[config.mk]
export PLATFORM = asap7
export DESIGN_NAME = salsa20_stream_xor
export DESIGN_NICKNAME = d
export VERILOG_FILES = /design/src/rtl/pkg_salsa.sv /design/src/rtl/salsa20_ks_buffer.sv /design/src/rtl/salsa20_stream_xor.sv
export SDC_FILE = /design/constraint.sdc
export NUM_CORES = 1
export LEC_CHECK = 0
export BUFFER_PORTS_ARGS = -buffer_cell BUFx4_ASAP7_75t_R
export CAP_MARGIN = 20
export CELL_PAD_IN_SITES_DETAIL_PLACEMENT = 0
export CELL_PAD_IN_SITES_GLOBAL_PLACEMENT = 1
export CORE_AREA = 1 1 45.1 45.3
export CORNER = BC
export CTS_BUF_LIST = BUFx8_ASAP7_75t_R
export CTS_CLUSTER_SIZE = 40
export DETAILED_ROUTE_END_ITERATION = 16
export DIE_AREA = 0 0 46.1 46.3
export GPL_TIMING_DRIVEN = 1
export PLACE_DENSITY_LB_ADDON = 0.1
export SLEW_MARGIN = 10
export SYNTH_ARGS = -nofsm -noshare
export SYNTH_HDL_FRONTEND = slang
export SYNTH_HIERARCHICAL = 1
export SYNTH_MINIMUM_KEEP_SIZE = 0
export SYNTH_SLANG_ARGS = --single-unit
[constraint.sdc]
# times in ps, capacitances in fF
create_clock -name clk -period 604 [get_ports clk]
set_clock_uncertainty 5 [all_clocks]
set_input_delay 30.2 -clock clk [delete_from_list [all_inputs] [get_ports clk]]
set_output_delay 30.2 -clock clk [all_outputs]
set_load 1 [all_outputs]
[src/rtl/pkg_salsa.sv]
// Shared types and constants for the Salsa20 keystream XOR stage.
package pkg_salsa;

  typedef enum logic [1:0] {
    IDLE,
    REQ,
    WAIT,
    STREAM
  } salsa_xor_state_t;

  localparam int SALSA_BLOCK_BYTES     = 64;
  localparam int SALSA_WORDS_PER_BLOCK = 16;

  // Word index within a keystream block and the index of its final word.
  localparam int                WIDX_W    = $clog2(SALSA_WORDS_PER_BLOCK);
  localparam logic [WIDX_W-1:0] LAST_WIDX = WIDX_W'(SALSA_WORDS_PER_BLOCK - 1);

endpackage

[src/rtl/salsa20_ks_buffer.sv]
// Holds one captured 64-byte keystream block and returns the 32-bit
// little-endian word selected by the current word index.
module salsa20_ks_buffer
  import pkg_salsa::*;
(
  input  logic              clk,
  input  logic              capture,
  input  logic [7:0]        ks_block [0:SALSA_BLOCK_BYTES-1],
  input  logic [WIDX_W-1:0] widx,
  output logic [31:0]       ks_word
);

  logic [SALSA_BLOCK_BYTES*8-1:0] ks_q;
  logic [SALSA_BLOCK_BYTES*8-1:0] ks_d;

  // Load the whole block on capture, otherwise hold; byte i lands in bits [8i+7:8i].
  always_comb begin
    // NOTE: default assignment first so every path drives ks_d and no latch is inferred.
    ks_d = ks_q;
    if (capture) begin
      for (int i = 0; i < SALSA_BLOCK_BYTES; i++) begin
        ks_d[8*i +: 8] = ks_block[i];
      end
    end
  end

  // Capture register; contents are only read after a capture, so it needs no reset.
  always_ff @(posedge clk) begin
    // NOTE: data storage is left unreset; the FSM guarantees it is written before use.
    // NOTE: non-blocking assignment for all sequential state.
    ks_q <= ks_d;
  end

  // Word w is bytes {4w+3, 4w+2, 4w+1, 4w}, i.e. bits [32w+31:32w].
  assign ks_word = ks_q[{widx, 5'b0} +: 32];

endmodule

[src/rtl/salsa20_stream_xor.sv]
// Salsa20 keystream consumer: requests numbered keystream blocks from the core,
// captures them and XORs them into a 32-bit valid/ready stream.
module salsa20_stream_xor
  import pkg_salsa::*;
(
  input  logic         clk,
  input  logic         rst,
  input  logic         cfg_load,
  input  logic         cfg_keylength,
  input  logic [3:0]   cfg_rounds,
  input  logic [255:0] cfg_key,
  input  logic [63:0]  cfg_nonce,
  input  logic [63:0]  cfg_blkid,
  output logic         ks_start,
  output logic         ks_keylength,
  output logic [3:0]   ks_rounds,
  output logic [255:0] ks_key,
  output logic [63:0]  ks_nonce,
  output logic [63:0]  ks_blkid,
  input  logic         ks_valid,
  input  logic [7:0]   ks_block [0:SALSA_BLOCK_BYTES-1],
  input  logic [31:0]  s_data,
  input  logic         s_valid,
  input  logic         s_last,
  output logic         s_ready,
  output logic [31:0]  m_data,
  output logic         m_valid,
  output logic         m_last,
  input  logic         m_ready,
  output logic         busy,
  output logic         ctr_wrap
);

  salsa_xor_state_t  state_q, state_d;
  logic              keylength_q, keylength_d;
  logic [3:0]        rounds_q, rounds_d;
  logic [255:0]      key_q, key_d;
  logic [63:0]       nonce_q, nonce_d;
  logic [63:0]       blkid_q, blkid_d;
  logic              start_q, start_d;
  logic [WIDX_W-1:0] widx_q, widx_d;
  logic [31:0]       m_data_q, m_data_d;
  logic              m_valid_q, m_valid_d;
  logic              m_last_q, m_last_d;
  logic              ctr_wrap_q, ctr_wrap_d;

  logic        s_fire;
  logic        blk_done;
  logic        capture;
  logic [31:0] ks_word;

  salsa20_ks_buffer u_ks_buffer (
    .clk      (clk),
    .capture  (capture),
    .ks_block (ks_block),
    .widx     (widx_q),
    .ks_word  (ks_word)
  );

  // Input is accepted only while streaming and the output register can take a word.
  assign s_ready  = (state_q == STREAM) && (!m_valid_q || m_ready);
  assign s_fire   = s_valid && s_ready;
  assign blk_done = s_fire && (s_last || (widx_q == LAST_WIDX));
  assign capture  = (state_q == WAIT) && ks_valid && !cfg_load;

  // Next-state, block-counter and output-register logic; cfg_load is applied last so it wins.
  always_comb begin
    state_d     = state_q;
    keylength_d = keylength_q;
    rounds_d    = rounds_q;
    key_d       = key_q;
    nonce_d     = nonce_q;
    blkid_d     = blkid_q;
    widx_d      = widx_q;
    m_data_d    = m_data_q;
    m_valid_d   = m_valid_q;
    m_last_d    = m_last_q;
    ctr_wrap_d  = ctr_wrap_q;

    unique case (state_q)
      IDLE:   state_d = IDLE;
      // Leave once the single request pulse has been presented to the core.
      REQ:    if (start_q) state_d = WAIT;
      WAIT:   if (ks_valid) state_d = STREAM;
      STREAM: begin
        if (s_fire) begin
          widx_d = widx_q + 1'b1;
          if (blk_done) begin
            // Leftover words of this block are dropped; the next block is always fresh.
            widx_d  = '0;
            blkid_d = blkid_q + 64'd1;
            if (blkid_q == '1) ctr_wrap_d = 1'b1;
            state_d = REQ;
          end
        end
      end
      default: state_d = IDLE;
    endcase

    if (s_fire) begin
      m_data_d  = s_data ^ ks_word;
      m_last_d  = s_last;
      m_valid_d = 1'b1;
    end else if (m_ready) begin
      m_valid_d = 1'b0;
    end

    if (cfg_load) begin
      keylength_d = cfg_keylength;
      rounds_d    = cfg_rounds;
      key_d       = cfg_key;
      nonce_d     = cfg_nonce;
      blkid_d     = cfg_blkid;
      widx_d      = '0;
      ctr_wrap_d  = 1'b0;
      m_valid_d   = 1'b0;
      state_d     = REQ;
    end

    // A request pulse accompanies every entry into REQ but never repeats back to back.
    start_d = (state_d == REQ) && !start_q;
  end

  // State and output registers with synchronous reset.
  always_ff @(posedge clk) begin
    if (rst) begin
      state_q     <= IDLE;
      keylength_q <= 1'b0;
      rounds_q    <= '0;
      key_q       <= '0;
      nonce_q     <= '0;
      blkid_q     <= '0;
      start_q     <= 1'b0;
      widx_q      <= '0;
      m_data_q    <= '0;
      m_valid_q   <= 1'b0;
      m_last_q    <= 1'b0;
      ctr_wrap_q  <= 1'b0;
    end else begin
      state_q     <= state_d;
      keylength_q <= keylength_d;
      rounds_q    <= rounds_d;
      key_q       <= key_d;
      nonce_q     <= nonce_d;
      blkid_q     <= blkid_d;
      start_q     <= start_d;
      widx_q      <= widx_d;
      m_data_q    <= m_data_d;
      m_valid_q   <= m_valid_d;
      m_last_q    <= m_last_d;
      ctr_wrap_q  <= ctr_wrap_d;
    end
  end

  assign ks_start     = start_q;
  assign ks_keylength = keylength_q;
  assign ks_rounds    = rounds_q;
  assign ks_key       = key_q;
  assign ks_nonce     = nonce_q;
  assign ks_blkid     = blkid_q;
  assign m_data       = m_data_q;
  assign m_valid      = m_valid_q;
  assign m_last       = m_last_q;
  assign busy         = (state_q == REQ) || (state_q == WAIT);
  assign ctr_wrap     = ctr_wrap_q;

endmodule

==> flow_summary.ini, run 1 <==
[sta]
setup_viol = 0
worst_slack_ps = 238
layout_min_cycle_time_ps = 366
rsz0062_at_grt = no
final_max_slew_viol_count = 0
tns_ps = 0
whs_ps = -7.47
worst_pin_slew_ps = 273
hold_viol = 271
max_freq_mhz = 2730
finalCritPeriodShare_pct = 60.6
max_slew_margin_pct = 14.6

[power]
intPower_mw = 5.25
power_density_nw_per_um2 = 7190
sw_frac_of_total_pct = 25.6
power.switching_mw = 1.81
pwr-share-comb_pct = 26.6
p_seq_share_pct = 44.3
ir_drop_v = 0.00319
pwr-share-clk_pct = 29.0
p_leak_nw = 640

[status]
status = finished with violations
violations = negative hold slack

[placement]
dpl_cell_area_sq_um = 742
dp_worst_setup_slack_ps = 195
dp_hpwl_um = 17900
port_buffers = 1366
gp_congestion = 0.597

[synthesis]
post_synth_inst_count = 4808
netlist-cell-type-count = 39
ys.flop_type = DFFHQNx1
syn_area_sq_um = 611
synth.top_cell.area_share_pct = 45.0
ys_top_cells_by_area = DFFHQNx1 45%, OA211x2 12%, NAND2x1 8.6%, NOR2x1 7.7%, AO21x1 7.6%
synth.most_common_cell = DFFHQNx1
synthTopCellsByCount = 943 x DFFHQNx1, 700 x INVx1, 622 x OA211x2
syn_nets = 5748
async_reset_ff_share_pct = 0
synth.largest_area_cell = DFFHQNx1
ys_seq_area_share_pct = 45.0
syn_avg_cell_area_sq_um = 0.127
synth.ff_latch_count = 943
ys_warn_count = 33

[cells_and_area]
fin_nets = 9795
fin_area_sq_um = 981
final_util_pct = 50.6
drive_gt1_share_pct = 59.7
n_fill_cell = 11000
antenna_cells = 0
area_growth_syn_to_layout_pct = 60.6

[setup_path]
cp_cell_sequence = INVx3, BUFx16f, BUFx6f, BUFx3, NAND2x1, OA211x2, OA33x2, AND2x2, XOR2x2, OR2x2, OA211x2
ff2ff_setup_slack_ps = 238
crit_path_top_delay_cell = DFFHQNx1
cp_max_fo = 38
cpMostUsedCell = OA211x2
path_class = flip-flop to flip-flop
end_kind = flip-flop
slowest_delay_ps = 45
critPathArrivalTime_ps = 432
start_kind = flip-flop
worst-path-buf-inv = 4
critPathTopFamily = buffers and inverters
cp.required_ps = 670

[drt]
drt-vias-per-instance = 6.47
dr_total_vias = 60600
routedWlPerCell_um = 2.63
drc = 0
drtPass1Iterations = 4
final_antenna_net_count = 0
wirelength_um = 24600
initialDrtViolationCount = 1369

[floorplan]
core-area_sq_um = 1940
die-area_sq_um = 2130
start_util_pct = 31.5
dieHeight_um = 46.3
io_pins = 1367
dieWidth_um = 46.1
fp-row-count = 163

[clock_network]
post-cts-setup-buffer-count = 0
clockBufferDepth = 3
clk_pin_slew_worst_paths_ps = 12
cts_resized = 0
cts_buffers = 117
root_buffer = BUFx8
clock_latency_ps = 83
cts.sinks = 943
h-tree-depth = 3
cts_tree = built
cts_hold_buf = 1302

[grt]
grt_max_degree = 133
grtUsageTotal_pct = 12.7
gr-total-overflow = 0
grt_pass1_wl_um = 32400
grt_pass1_vias = 49000

[run]
max-cap-violations = 0

[worst_hold_path]
hold_class = input pin to flip-flop
[power by group through the flow]
stage          Clock, mW  Combinational (mW)  Sequential, mW
6_report            2.05                1.88            3.13
5_1_grt             2.16                1.96            3.14
4_1_cts             2.07                1.60            3.13
3_5_place_dp           0                1.24            3.19
3_3_place_gp           0                1.24            3.20
2_1_floorplan          0               0.809            3.16
[worst register-to-register path: stages, from the launching register on]
cell      delay, ps
DFFHQNx1         45
INVx3            37
BUFx16f          36
BUFx6f           39
BUFx3            40
NAND2x1          18
OA211x2          27
OA33x2           33
AND2x2           21
XOR2x2           23
OR2x2            13
OA211x2          19
[logic make-up (layout without fill, tap and decap cells)]
family	count (synthesis)	in the layout	synth area share, %
xor gates and xnor gates	49	49	1.29
buffers and inverters	1069	5214	9.76
DFF	943	943	45.0
and+or+nand+nor	1424	1424	20.8
AOI/OAI and AO/OA	1323	1323	23.2
[final timing paths]
kind,start,to,depth (start not counted)
max,widx_q[1],m_data[13],11
min,cfg_blkid[0],ks_blkid[0],5
min reg2reg,widx_q[3],widx_q[3],1
max reg2reg,widx_q[1],m_data[13],11
[sequential cells by signal, indices dropped and copies added, names as in the netlist, 2 cells and up]
| name | flops |
|---|---|
| widx_q | 4 |
| state_q | 2 |
| ks_key | 256 |
| ks_nonce | 64 |
| m_data | 32 |
| u_ks_buffer/ks_q | 512 |
| ks_rounds | 4 |
| ks_blkid | 64 |
[cell usage in the layout (no fill, tap or decap), types with 16 or more instances in the layout]
| master | netlist | layout |
|---|---|---|
| OR4x1 | 52 | 52 |
| XOR2x2 | 33 | 33 |
| BUFx8 | 0 | 145 |
| OR5x1 | 20 | 20 |
| OR3x1 | 62 | 62 |
| DFFHQNx1 | 943 | 943 |
| AND3x1 | 16 | 16 |
| BUFx3 | 5 | 35 |
| OR2x2 | 53 | 53 |
| INVx1 | 700 | 747 |
| OA211x2 | 622 | 622 |
| NAND2x1 | 602 | 602 |
| BUFx6f | 17 | 24 |
| AO32x1 | 20 | 20 |
| AO21x1 | 534 | 534 |
| OA33x2 | 64 | 64 |
| AO22x1 | 26 | 26 |
| BUFx4 | 0 | 1366 |
| BUFx2 | 335 | 2864 |
| NOR2x1 | 535 | 535 |
| AND2x2 | 60 | 60 |
[cell type report]
class	count	area, sq um	area share [%]
Timing Repair Buffer	4297	358	36.5
Multi-Input combinational cell	2796	276	28.2
Sequential cell	943	275	28.0
Inverter	700	30.7	3.13
Clock buffer	145	25.4	2.59
Tap cell	408	11.9	1.21
Clock inverter	72	4.14	0.422
[metal layers]
metal	wire length, um	GRT usage [%]	up-vias
M5	1380	5.38	16
M2	9220	26.2	32000
M7	0	0	-
M6	16	0.0812	6
M4	2910	8.22	917
M1	-	-	24100
M3	11100	23.3	3544
[per-stage QoR]
step | total power, mW | instances
finish | 7.06 | 9361
global route | 7.26 | 9361
CTS | 6.79 | 7796
detailed placement | 4.44 | 6277
global placement | 4.44 | 6275
floorplan | 3.97 | 4808
Power figures use the tool's default switching activity.
==> run 2, diff against run 1 <==
--- a/config.mk
+++ b/config.mk
@@ -9,12 +9,12 @@
 export CAP_MARGIN = 20
 export CELL_PAD_IN_SITES_DETAIL_PLACEMENT = 0
 export CELL_PAD_IN_SITES_GLOBAL_PLACEMENT = 1
-export CORE_AREA = 1 1 45.1 45.3
+export CORE_AREA = 1 1 45.4 45.6
 export CORNER = BC
 export CTS_BUF_LIST = BUFx8_ASAP7_75t_R
 export CTS_CLUSTER_SIZE = 40
 export DETAILED_ROUTE_END_ITERATION = 16
-export DIE_AREA = 0 0 46.1 46.3
+export DIE_AREA = 0 0 46.4 46.6
 export GPL_TIMING_DRIVEN = 1
 export PLACE_DENSITY_LB_ADDON = 0.1
 export SLEW_MARGIN = 10
==> constraint.sdc (replaced) <==
# times in ps, capacitances in fF
create_clock -name clk -period 370 [get_ports clk]
set_clock_uncertainty 5 [all_clocks]
set_input_delay 18.5 -clock clk [delete_from_list [all_inputs] [get_ports clk]]
set_output_delay 18.5 -clock clk [all_outputs]
set_load 1 [all_outputs]
==> flow_summary.ini, run 2 (synthesized netlist as in run 1, its figures left out) <==
[status]
status = finished with violations
violations = negative hold slack

[placement]
gp_congestion = 0.613
port_buffers = 1366
place_inst = 6327
dp_hpwl_um = 19400
dpl_cell_area_sq_um = 746

[cells_and_area]
n_fill_cell = 11100
fin_area_sq_um = 985
fin_nets = 9855
mostFrequentLayoutCells = 2880 x BUFx2, 1366 x BUFx4, 943 x DFFHQNx1
largest_reg_flops = 512
drive_gt1_share_pct = 59.9
antenna_cells = 0
area_growth_syn_to_layout_pct = 61.1
final_cell_count_no_fill = 9416
final_common_cell = BUFx2
regMostFlops = u_ks_buffer/ks_q

[power]
power_density_nw_per_um2 = 11600
ir_drop_v = 0.00376
p_leak_nw = 645

[sta]
layout_min_cycle_time_ps = 313
max_slew_margin_pct = 37.7
final_max_slew_viol_count = 0
rsz0062_at_grt = no
whs_ps = -13.9
worst_pin_slew_ps = 199
max_freq_mhz = 3200
finalCritPeriodShare_pct = 84.6
hold_viol = 784
tns_ps = 0
setup_viol = 0

[grt]
grt_pass1_wl_um = 33800
grt_max_degree = 130
gr-total-overflow = 0
grtUsageTotal_pct = 13.2
grt_pass1_vias = 49600

[clock_network]
root_buffer = BUFx8
cts_buffers = 115
cts.sinks = 943
h-tree-depth = 3
clk_pin_slew_worst_paths_ps = 12
clock_latency_ps = 80
cts_hold_buf = 1309
post-cts-setup-buffer-count = 0
clockBufferDepth = 3
cts_resized = 0
cts_tree = built

[run]
max-cap-violations = 0

[drt]
dr_total_vias = 61900
wl_m2_um = 9700
wl_m3_um = 11700
final_antenna_net_count = 0
m4_length_um = 3160
drc = 0
initialDrtViolationCount = 1432
drtPass1Iterations = 6
routedWlPerCell_um = 2.73
wirelength_um = 25700
drt-vias-per-instance = 6.57

[worst_hold_path]
hold_depth = 5
hold_class = input pin to flip-flop
worstHoldStart = ks_block[123]
worstHoldEndpoint = u_ks_buffer/ks_q[387]

[setup_path]
critPathArrivalTime_ps = 380
timing.rr.end = ks_blkid[49]
r2r-start = ks_blkid[18]
cp.required_ps = 437
cp_max_fo = 23
end_kind = flip-flop
r2r_cells = 8
ff2ff_setup_slack_ps = 57
path_class = flip-flop to flip-flop
start_kind = flip-flop

[floorplan]
start_util_pct = 31.1
io_pins = 1367
dieWidth_um = 46.4
core-area_sq_um = 1960
dieHeight_um = 46.6
die-area_sq_um = 2160
fp-row-count = 164
## run 2: cell types whose count changed in the layout (fill, tap and decap cells not counted), sizes merged
cell / change
BUF: +56
INV: -3
CKINVDC: -1
## run 2: per-layer routing
layer	vias to the layer above	global-route usage (%)	part of all wire, %
M4	868	8.82	12
M1	24200	-	-
M6	4	0	0.016
M2	33100	27.4	38
M5	12	4.05	4.5
M3	3710	24.9	45
M7	-	0	0.0078
## run 2: how the worst max path moves through the flow
stage,from,cells past startpoint,endpoint
after global routing,ks_blkid[19],8,ks_blkid[49]
after detailed placement,widx_q[0],8,m_data[11]
after floorplan,widx_q[0],10,m_data[0]
after global placement,widx_q[0],8,m_data[19]
after CTS,widx_q[0],8,m_data[11]
final,ks_blkid[18],8,ks_blkid[49]
## run 2: area by class of cell
class	instances	area [sq um]	share of cell area [%]
inverters	700	30.7	3.12
flip-flops and latches	943	275	27.9
well taps	411	12.0	1.22
clock buffers	139	24.3	2.47
clock inverters	68	3.59	0.364
repair buffers	4359	363	36.8
multi-input cells	2796	276	28.1
## run 2: worst max-delay path, cell delays in order, from the launching register on
cell and delay, ps:
DFFHQNx1 52, OR4x1 45, OR3x1 40, OR3x2 52, OR3x1 33, AO221x1 24
AOI21x1 9, BUFx2 15, BUFx2 12
## run 2: where the power goes
part,switching (mW),leakage (nW),total [mW],internal (mW)
registers,0.445,138,5.12,4.67
logic,1.00,484,3.09,2.09
clock network,1.51,22.7,3.24,1.74
total,2.96,645,11.5,8.49
## run 2: through the flow
| step | power, mW | util, % | setup WS [ps] | hold WS [ps] |
|---|---|---|---|---|
| detailed placement | 7.27 | 38.0 | 66.3 | 33.7 |
| global placement | 7.28 | 38.0 | 67.2 | 33.6 |
| finish | 11.5 | 50.2 | 57.1 | -13.9 |
| floorplan | 6.48 | - | 115 | 15.8 |
| global route | 11.8 | 50.2 | 53.2 | -23.7 |
| CTS | 11.0 | 44.3 | 68.9 | -61.5 |
